## config.mk

```make
export PLATFORM = ihp-sg13g2
export DESIGN_NAME = us_burst_detector
export DESIGN_NICKNAME = d
export VERILOG_FILES = /design/src/rtl/us_sync_pkg.sv /design/src/rtl/us_edge_sync.sv /design/src/rtl/us_burst_detector.sv
export SDC_FILE = /design/constraint.sdc
export NUM_CORES = 1
export LEC_CHECK = 0
export BUFFER_PORTS_ARGS = -buffer_cell sg13g2_buf_2
export CAP_MARGIN = 20
export CORE_ASPECT_RATIO = 1.25
export CORE_MARGIN = 20
export CORE_UTILIZATION = 60
export DETAILED_ROUTE_END_ITERATION = 16
export GPL_TIMING_DRIVEN = 0
export PLACE_DENSITY = 0.82
export SKIP_CTS_REPAIR_TIMING = 1
export SYNTH_ARGS = -nofsm -noshare
export SYNTH_HDL_FRONTEND = slang
export SYNTH_HIERARCHICAL = 1
export SYNTH_SLANG_ARGS = --single-unit
```

## constraint.sdc

```tcl
create_clock -name i_clock -period 7.9 [get_ports i_clock]
set_clock_uncertainty 0.1 [all_clocks]
set_input_delay 1.58 -clock i_clock [delete_from_list [all_inputs] [get_ports i_clock]]
set_output_delay 1.58 -clock i_clock [all_outputs]
set_load 0.005 [all_outputs]
```

## src/rtl/us_sync_pkg.sv

```systemverilog
// rtl/us_sync_pkg.sv - shared constants and FSM state codes for the ultrasonic sync receiver
package us_sync_pkg;

  localparam int TS_W           = 32;
  localparam int CLK_HZ         = 50_000_000;
  localparam int CARRIER_HZ     = 40_000;
  localparam int CARRIER_PERIOD = CLK_HZ / CARRIER_HZ;

  // Accept +/-20% around the nominal carrier period by default.
  localparam int DEF_MIN_PERIOD = CARRIER_PERIOD * 4 / 5;
  localparam int DEF_MAX_PERIOD = CARRIER_PERIOD * 6 / 5;
  localparam int DEF_MIN_CYCLES = 8;
  localparam int DEF_HOLDOFF    = 50_000;

  typedef logic [1:0] state_t;

  localparam state_t ST_IDLE    = 2'd0;
  localparam state_t ST_MEASURE = 2'd1;
  localparam state_t ST_DETECT  = 2'd2;
  localparam state_t ST_HOLDOFF = 2'd3;

endpackage

```

## src/rtl/us_edge_sync.sv

```systemverilog
// rtl/us_edge_sync.sv - 2-flop synchronizer with a registered previous sample and rising-edge flag
module us_edge_sync
  import us_sync_pkg::*;
(
  input  logic i_clock,
  input  logic i_reset,
  input  logic i_din,
  output logic o_rise
);

  logic r_meta;
  logic r_sync;
  logic r_prev;

  always_ff @(posedge i_clock or posedge i_reset) begin
    if (i_reset) begin
      r_meta <= 1'b0;
      r_sync <= 1'b0;
      r_prev <= 1'b0;
    end else begin
      r_meta <= i_din;
      r_sync <= r_meta;
      r_prev <= r_sync;
    end
  end

  assign o_rise = r_sync & ~r_prev;

endmodule

```

## src/rtl/us_burst_detector.sv

```systemverilog
// rtl/us_burst_detector.sv - qualifies piezo carrier bursts by period and cycle count, emits detect strobe and timestamp
module us_burst_detector
  import us_sync_pkg::*;
#(
  parameter int MIN_PERIOD = DEF_MIN_PERIOD,
  parameter int MAX_PERIOD = DEF_MAX_PERIOD,
  parameter int MIN_CYCLES = DEF_MIN_CYCLES,
  parameter int HOLDOFF    = DEF_HOLDOFF
) (
  input  logic            i_clock,
  input  logic            i_reset,
  input  logic            i_enable,
  input  logic            i_piezo_in,
  output logic            o_detect_pulse,
  output logic [TS_W-1:0] o_detect_time,
  output logic [7:0]      o_reject_cnt,
  output logic            o_busy
);

  localparam int PW = $clog2(MAX_PERIOD + 3);
  localparam int HW = $clog2(HOLDOFF + 1);

  logic            w_rise;
  logic [PW-1:0]   w_period;
  logic            w_in_range;
  logic [7:0]      w_good_next;

  state_t          r_state;
  logic [TS_W-1:0] r_ts_cnt;
  logic [TS_W-1:0] r_start_ts;
  logic [TS_W-1:0] r_detect_time;
  logic [PW-1:0]   r_period_cnt;
  logic [7:0]      r_good_cnt;
  logic [7:0]      r_reject_cnt;
  logic [HW-1:0]   r_hold_cnt;

  us_edge_sync u_edge_sync (
    .i_clock (i_clock),
    .i_reset (i_reset),
    .i_din   (i_piezo_in),
    .o_rise  (w_rise)
  );

  // period_cnt reads one less than the rise-to-rise spacing at the moment a rise lands.
  assign w_period    = r_period_cnt + PW'(1);
  assign w_in_range  = (w_period >= PW'(MIN_PERIOD)) && (w_period <= PW'(MAX_PERIOD));
  assign w_good_next = r_good_cnt + 8'd1;

  always_ff @(posedge i_clock or posedge i_reset) begin
    if (i_reset) begin
      r_ts_cnt     <= '0;
      r_period_cnt <= '0;
    end else begin
      r_ts_cnt <= r_ts_cnt + TS_W'(1);
      if (w_rise)
        r_period_cnt <= '0;
      else if (r_period_cnt != PW'(MAX_PERIOD + 1))
        r_period_cnt <= r_period_cnt + PW'(1);
    end
  end

  always_ff @(posedge i_clock or posedge i_reset) begin
    if (i_reset) begin
      r_state       <= ST_IDLE;
      r_start_ts    <= '0;
      r_detect_time <= '0;
      r_good_cnt    <= '0;
      r_reject_cnt  <= '0;
      r_hold_cnt    <= '0;
    end else if (!i_enable) begin
      r_state    <= ST_IDLE;
      r_good_cnt <= '0;
    end else begin
      case (r_state)
        ST_IDLE: begin
          if (w_rise) begin
            r_state    <= ST_MEASURE;
            r_start_ts <= r_ts_cnt;
            r_good_cnt <= 8'd1;
          end
        end
        ST_MEASURE: begin
          // A rise coinciding with the timeout still gets its period evaluated.
          if (w_rise) begin
            if (w_in_range) begin
              r_good_cnt <= w_good_next;
              if (w_good_next == 8'(MIN_CYCLES)) begin
                r_state       <= ST_DETECT;
                r_detect_time <= r_start_ts;
              end
            end else begin
              r_start_ts <= r_ts_cnt;
              r_good_cnt <= 8'd1;
              if (r_reject_cnt != 8'hFF)
                r_reject_cnt <= r_reject_cnt + 8'd1;
            end
          end else if (w_period > PW'(MAX_PERIOD)) begin
            r_state    <= ST_IDLE;
            r_good_cnt <= '0;
          end
        end
        ST_DETECT: begin
          r_state    <= ST_HOLDOFF;
          r_hold_cnt <= '0;
          r_good_cnt <= '0;
        end
        ST_HOLDOFF: begin
          if (r_hold_cnt == HW'(HOLDOFF - 1))
            r_state <= ST_IDLE;
          else
            r_hold_cnt <= r_hold_cnt + HW'(1);
        end
        default: r_state <= ST_IDLE;
      endcase
    end
  end

  assign o_detect_pulse = (r_state == ST_DETECT);
  assign o_detect_time  = r_detect_time;
  assign o_reject_cnt   = r_reject_cnt;
  assign o_busy         = (r_state == ST_MEASURE) || (r_state == ST_HOLDOFF);

endmodule
```

# After elaboration in Yosys (flattened, before gate mapping)

Cells that the tools add are included.

Register bits: 144
Input port bits: 4

Add/subtract/negate cells: 5
Magnitude comparators: 3
Equality and inequality tests: 17
Multiplexer cells: 22
Bitwise gates (word level): 3
Reductions and logical operators: 12

Operators with widths:

| cell                  | count |
|---|---|
| $mux 32               | 3 |
| $pmux 32 s2           | 1 |
| $mux 8                | 5 |
| $add 32x1->32 const B | 1 |
| $pmux 16 s2           | 1 |
| $pmux 8 s3            | 1 |
| $mux 11               | 2 |
| $reduce_and 5->1      | 4 |
| $add 16x1->16 const B | 1 |
| $add 8x1->8 const B   | 2 |
| $eq 16x16->1 const B  | 1 |
| $mux 16               | 1 |
| $mux 2                | 7 |
| $add 11x1->11 const B | 1 |
| $ge 11x10->1 const B  | 1 |
| $gt 11x11->1 const B  | 1 |
| $le 11x11->1 const B  | 1 |
| $ne 11x11->1 const B  | 1 |
| $eq 8x4->1 const B    | 1 |
| $ne 4x4->1 const B    | 2 |
| $ne 8x8->1 const B    | 1 |
| $pmux 2 s4            | 1 |
| $reduce_and 3->1      | 2 |
| $reduce_bool 2->1     | 3 |
| other kinds (13)      | 17 |

# Logic depth before layout (Yosys ltp)

Gate-level depths: netlist of run 1.

Word-level depth: 7
Mapped depth: 10
Mapped depth without buffers: 6

# Modules after synthesis

The synthesis of run 1 kept the hierarchy.

By module, submodules not included:

| module            | instances | cells an instance | area an instance (sq um) | seq. area each (sq um) |
|---|---|---|---|---|
| us_burst_detector | 1         | 576               | 12,024.0                 | 6,907.4 |
| us_edge_sync      | 1         | 5                 | 165.1                    | 147.0 |

# Worst setup path before layout of run 1

No wires, ideal clock.

Path kind: input-to-reg
From: in i_enable
To: reg r_detect_time[0], in the netlist o_detect_time[0]
Library setup time: 0.122 ns
Arrival time: 2.491 ns
Slack: 5.187 ns
Cell stages on the path: 7
Path buffers: 2
Cells stage by stage: buf_2 nand2b_2 nor2_1 nand2_2 nor3_2 buf_8 mux2_1

Longest elaborated chain between the ends: 1

Ends and longest elaborated chain:

| what                       | line                    | RTL |
|---|---|---|
| start: declaration         | us_burst_detector.sv:12 | `input logic i_enable,` |
| $reduce_and 5->1 (no line) | n/a                     |  |
| end signal: assignment     | us_burst_detector.sv:89 | `r_detect_time <= r_start_ts;` |
| end: declaration           | us_burst_detector.sv:31 | `logic [TS_W-1:0] r_detect_time;` |

Every way passes these cells.
A chain may end at the register's enable or synchronous reset.

# Final worst setup path of run 1

From: in i_enable
To: reg r_detect_time[25], in the netlist o_detect_time[25]

The elaborated chain is that of the path after synthesis.

==> run metrics, run 1 <==
Hold EP=u_edge_sync/r_sync; pin count of the biggest net entering global routing=17; Metal3 WL=7962 um; Hold Path Origin=u_edge_sync/r_meta; worst r2r dst=o_detect_time[25]; Area growth syn-to-layout=18.77%; top_reg_cell synth=dfrbpq_1; Layout Cells excl Fill=731; clk slew on worst S/H paths=0.02 ns; Slew Viols, Final=0; Yosys Warn Count=4; Setup Viol. Count Final=0; Min-Delay Path Class=flop to flop; gr ovfl total=0; RSZ-0062 raised after global routing=no; Max rail drop VDD=1.178 mV; MaxCap Viol Count=0; fill count=734; # rows=41; core area=0.01971 mm^2; Gate Count Post-Synth=581; Yosys cell types=33; endpoints failing hold=0; DRT iter0 DRCs=338; failing checks=max-fanout violations; PwrDens=136.7 mW/mm^2; antenna-violating nets left=0; Total Routed Length=20040 um; WP data required=8.04 ns; synthesized area=0.01219 mm^2; Die Y=199.4 um; worst path arrival time=2.96 ns; r2r worst-path depth=9; clk root buf=buf_8; insertion delay to the later sink of the worst-skew pair=0.37 ns; DR WL/cell=27.42 um; Hold Path Depth=0; min Tclk post-route=2.819 ns; commonest non-fill, non-tap cell in the layout=dfrbpq_1; Seq/Total Area, Yosys=0.5787; Worst setup SP type=input pin; CTS tree=built; Power Total=1.979 mW; Setup Slack @ Placement=4.698 ns; DP HPWL=13680 um; max-fanout violation count=1; Initial Utilization=0.6183; run status=finished with violations; Die W=167.5 um; Worst setup EP type=flop; Worst-Margin Slew=0.5308 ns; DR vias=4809; vias in the first global route=4963; First-pass DRT Iterations=5; synthesized net count=585; initial antenna violation count=0; Die Area=0.03339 mm^2; Longest Clk Path Bufs=3; H-tree Lvls=5; DR DRC count=0; Port Buffers=44; worst setup margin=5.081 ns; Metal4 wire len=824 um; wl on Metal2=11250 um; Routability Congestion=0.4976; diode count=0; CTS Buf Count=49; final setup TNS=0 ns; clock tree sinks=144; n_taps=0; CP Max Fanout=8; critical path type=input pin to flop; Via density=6.579; first-pass GRT wire length=32320 um; FMAX=354.7 MHz; R2R setup slack=5.95 ns; I/O Pins=46; Reg-to-Reg Start=u_edge_sync/r_sync; LEAKAGE=456.2 nW; synthesized flop and latch total=144; mean post-synth cell area=20.98 um^2; Slew Limit Headroom=0.7883; share of cells above drive strength 1=0.1737; GRT Total Usage=0.08294; commonest cells after routing, fill and taps aside=144 x dfrbpq_1, 79 x mux2_1, 56 x buf_1, 51 x buf_2, 45 x buf_8; nets=721; final period utilization=0.3569; placed cells=666
==> worst max-delay path, cell delays in order <==
cell	delay [ns]
buf_2	0.09
nand2b_2	0.10
nor2_1	0.14
nand2_2	0.12
nor3_2	0.30
buf_8	0.16
buf_1	0.23
mux2_1	0.23
==> worst max-delay path by stage <==
stage             start           endpoint  slack (ns)  cells after the start
2_1_floorplan   i_reset   o_detect_time[0]        3.61                      1
3_3_place_gp    i_reset     r_start_ts[20]        2.76                      2
3_5_place_dp   i_enable   o_detect_time[7]        4.70                      8
4_1_cts        i_enable   o_detect_time[1]        5.07                      8
5_1_grt        i_enable  o_detect_time[26]        4.96                      8
6_report       i_enable  o_detect_time[25]        5.08                      8
==> sequential cells by signal, indices dropped and copies added, names as in the netlist <==
register            cells
o_detect_time          32
o_reject_cnt            8
r_good_cnt              8
r_hold_cnt             16
r_period_cnt           11
r_start_ts             32
r_state                 2
r_ts_cnt               32
u_edge_sync/r_meta      1
u_edge_sync/r_prev      1
u_edge_sync/r_sync      1
==> synthesized netlist by cell type (all sizes together), types with 5 or more instances <==
library cell  number  area (um^2)
a21o               5        63.50
a21oi             15        136.1
and2              17        154.2
and3               8        101.6
and4               6        87.09
buf               41        557.0
dfrbpq           144         7054
inv               26        141.5
mux2              79         1433
nand2             33        243.1
nand3             26        235.9
nand4             18        196.0
nor2              38        275.8
nor2b             10        94.35
nor3              25        263.1
nor4              13        141.5
o21ai             12        108.9
or3                7        88.91
xnor2             35        508.0
xor2               9        130.6
==> per-stage QoR <==
stage | area [um^2] | hold slack (ns) | util
after global routing | 14480 | 0.1029 | 0.7344
after floorplan | 12190 | 0.08358 | -
after detailed placement | 12890 | 0.09250 | 0.6537
after CTS | 14480 | 0.1008 | 0.7344
final | 14480 | 0.09814 | 0.7344
after global placement | 12590 | 0.09138 | 0.6386
==> layer usage <==
layer,GRT usage,vias to the layer above,share of wire
Metal5,0,-,0.00025
Metal4,0.002627,2,0.041
Metal3,0.1183,167,0.40
Metal2,0.2251,2229,0.56
Metal1,-,2411,-
==> power by group <==
group | total (mW) | internal [mW] | switching [mW]
registers | 1.03 | 1.02 | 0.0140
logic | 0.0842 | 0.0388 | 0.0453
clock network | 0.865 | 0.606 | 0.259
==> cells by family (layout without fill, tap and decap cells) <==
kind of cell,Yosys count,in the layout,synth area share
compound gates,37,37,0.03096
buf+inv,67,217,0.05731
mux,79,79,0.1176
xor+xnor,44,44,0.05240
flops,144,144,0.5787
simple gates,210,210,0.1630
==> cell type report <==
cell class	instances	area, um^2	area share
Clock buffer	49	1504	0.1039
Buffer	41	557.0	0.03848
Timing Repair Buffer	85	696.7	0.04813
Sequential cell	144	7054	0.4873
Clock inverter	16	87.09	0.006016
Multi-Input combinational cell	370	4436	0.3064
Inverter	26	141.5	0.009776
No activity file was read; power rests on OpenSTA's default activity.
==> run 2: changes to the inputs <==
--- a/config.mk
+++ b/config.mk
@@ -5,14 +5,15 @@
 export SDC_FILE = /design/constraint.sdc
 export NUM_CORES = 1
 export LEC_CHECK = 0
+export ABC_AREA = 1
 export BUFFER_PORTS_ARGS = -buffer_cell sg13g2_buf_2
 export CAP_MARGIN = 20
 export CORE_ASPECT_RATIO = 1.25
 export CORE_MARGIN = 20
-export CORE_UTILIZATION = 60
+export CORE_UTILIZATION = 53
 export DETAILED_ROUTE_END_ITERATION = 16
 export GPL_TIMING_DRIVEN = 0
-export PLACE_DENSITY = 0.82
+export PLACE_DENSITY = 0.78
 export SKIP_CTS_REPAIR_TIMING = 1
 export SYNTH_ARGS = -nofsm -noshare
 export SYNTH_HDL_FRONTEND = slang
==> constraint.sdc (replaced) <==
create_clock -name i_clock -period 2.57 [get_ports i_clock]
set_clock_uncertainty 0.1 [all_clocks]
set_input_delay 0.514 -clock i_clock [delete_from_list [all_inputs] [get_ports i_clock]]
set_output_delay 0.514 -clock i_clock [all_outputs]
set_load 0.005 [all_outputs]
==> run metrics, run 2 <==
synthesized area=0.01115 mm^2 (-8.5%); worst setup margin=0.0006313 ns (-5.080 ns); clock tree sinks=144 (unchanged); FMAX=389.2 MHz; synthesized net count=600 (+2.6%); Final Util=0.6666 (-0.06780); Routability Congestion=0.4866 (-2.2%); Synth top area share=0.6328 (+0.05407); vias in the first global route=4577 (-7.8%); synth cell count leaders=144 x dfrbpq_1, 81 x inv_1, 72 x nand2_1, 61 x nor2_1, 44 x o21ai_1; r2r worst-path depth=17 (+8); CTS tree=built; WP data required=2.71 ns (-5.33 ns); Gate Count Post-Synth=596 (+2.6%); Top Family by Delay on Critical Path=simple AND/OR/NAND/NOR gates; worst r2r dst=r_ts_cnt[30]; Reg-to-Reg Start=r_ts_cnt[1]; PwrDens=452.0 mW/mm^2 (+230%); CTS Buf Count=49 (unchanged); Placed Area=0.01183 mm^2 (-8.2%); MaxCap Viol Count=0 (unchanged); Yosys cell types=24 (-27%); top_reg_cell synth=dfrbpq_1; diode count=0 (unchanged); clk slew on worst S/H paths=0.03 ns (about the same); Seq/Total Area, Yosys=0.6328 (+0.05407); Slew Limit Headroom=0.8013 (+0.01294); core area=0.02050 mm^2 (+4.0%); Hold EP=u_edge_sync/r_sync; Yosys Warn Count=4 (unchanged); DR WL/cell=24.98 um (-8.9%); endpoints failing hold=0 (unchanged); Port Buffers=45 (+2.3%); # rows=42 (+2.4%); Worst-Margin Slew=0.4983 ns (-0.03244 ns); Area contributors post-synth=dfrbpq_1 63%, mux2_1 5.0%, nand2_1 4.7%; DP HPWL=12980 um (-5.1%); worst path cell trace=nand2_2 -> nor3_2 -> nand4_1 -> buf_2 -> nor3_2 -> nand4_1 -> buf_4 -> nor3_2 -> nand4_1 -> buf_4 -> nor3_2 -> nand4_1 -> buf_2 -> nor3_2 -> buf_2 -> nand4_1 -> nand2_1; Worst setup SP type=flop; CP Max Fanout=6 (-2); Die Y=202.1 um (+1.4%); failing checks=max-fanout violations; I/O Pins=46 (unchanged); Slew Viols, Final=0 (unchanged); Worst setup EP type=flop; post-route cell area=0.01366 mm^2 (-5.6%); critical path type=flop to flop; mean post-synth cell area=18.70 um^2 (-11%); Setup Slack @ Placement=-0.5556 ns (-5.254 ns); RSZ-0062 raised after global routing=yes; Longest Clk Path Bufs=3 (unchanged); Max rail drop VDD=5.898 mV (+400%); run status=finished with violations; Initial Utilization=0.5438 (-0.07450); Total Routed Length=19030 um (-5.0%); Die W=169.7 um (+1.3%); Hold Path Origin=u_edge_sync/r_meta; final period utilization=0.9998; pin count of the biggest net entering global routing=17 (unchanged); DR vias=4636 (-3.6%); R2R setup slack=0.0006 ns (-5.95 ns); Hold Path Depth=0 (unchanged); Slowest Stage Delay on Critical Path=0.21 ns (-0.09 ns); commonest non-fill, non-tap cell in the layout=dfrbpq_1; DRT iter0 DRCs=302 (-11%); initial antenna violation count=0 (unchanged); DR DRC count=0 (unchanged); first-pass GRT wire length=29740 um (-8.0%); share of cells above drive strength 1=0.1627 (-0.01100); most frequent cell after synthesis=dfrbpq_1; gr ovfl total=0 (unchanged); Power Total=6.176 mW (+210%); First-pass DRT Iterations=4 (-1); Area growth syn-to-layout=22.57%; GRT Total Usage=0.07458 (-0.008359); synthesized flop and latch total=144 (unchanged); Setup Viol. Count Final=0 (unchanged); worst path bufs/invs=5 (+2); insertion delay to the later sink of the worst-skew pair=0.36 ns (about the same); LEAKAGE=534.7 nW (+17%); min Tclk post-route=2.569 ns; Worst Setup SP=r_ts_cnt[1]; slowest stage cell on the critical path=dfrbpq_1; max-fanout violation count=1 (unchanged); Min-Delay Path Class=flop to flop; H-tree Lvls=5 (unchanged); nets=752 (+4.3%); clk root buf=buf_8; n_taps=0 (unchanged); antenna-violating nets left=0 (unchanged); Yosys top cell by area=dfrbpq_1; Die Area=0.03431 mm^2 (+2.7%); worst path arrival time=2.71 ns (-0.25 ns); Via density=6.084 (-7.5%); commonest cells after routing, fill and taps aside=144 x dfrbpq_1, 96 x inv_1, 68 x nand2_1, 59 x buf_1, 58 x nor2_1
==> run 2: changes by cell type in the layout (fill, tap and decap cells not counted), moves of 7 or more <==
cell,previous run,this run
nor2_1,38,58
nor4_1,13,2
mux2_1,79,31
o21ai_1,12,44
nand3_1,26,14
nand2_1,32,68
buf_8,45,36
inv_1,42,96
and2_1,17,6
a21oi_1,15,25
or3_1,7,0
xnor2_1,35,27
==> run 2: through the flow <==
stage,setup TNS (ns),std cells,hold slack (ns)
after floorplan,0,596,0.08358
after global placement,-4.444,641,0.08737
after detailed placement,-14.24,678,0.08913
after CTS,-15.71,743,0.09594
after global routing,-0.9697,762,0.1003
final,0,762,0.09483
==> run 2: area by class of cell <==
| class | count | area, um^2 |
|---|---|---|
| clock buffers | 49 | 1504 |
| inverters | 82 | 450.0 |
| flip-flops and latches | 144 | 7054 |
| clock inverters | 16 | 87.09 |
| fillers | 892 | 6835 |
| plain buffers | 15 | 112.5 |
| multi-input cells | 354 | 3554 |
| repair buffers | 102 | 901.8 |
==> run 2: cells by family after synthesis <==
family	synth area share
DFF	0.6328
and+or+nand+nor	0.1632
AOI/OAI and AO/OA	0.05859
xor gates and xnor gates	0.04427
buffers and inverters	0.05062
muxes	0.05046
==> run 2: routing by layer <==
metal   wire (um)  global-route usage
Metal5         28                   0
Metal4        535            0.001179
Metal3       7044              0.1014
Metal2      11430              0.2079
==> run 2: worst max-delay path by stage <==
| stage | end | slack (ns) | cells past startpoint |
|---|---|---|---|
| floorplan | o_detect_time[0] | 0.20 | 19 |
| CTS | o_detect_time[14] | -0.58 | 22 |
| detailed placement | o_detect_time[10] | -0.56 | 22 |
| finish | r_ts_cnt[30] | 0.0006 | 17 |
| global placement | r_ts_cnt[30] | -0.23 | 13 |
| global route | r_ts_cnt[30] | -0.16 | 17 |
==> run 2: report_power, final <==
part / switching [mW] / internal (mW)
clock: 0.796 / 1.86
combinational: 0.172 / 0.0998
sequential: 0.0574 / 3.19
total: 1.03 / 5.15
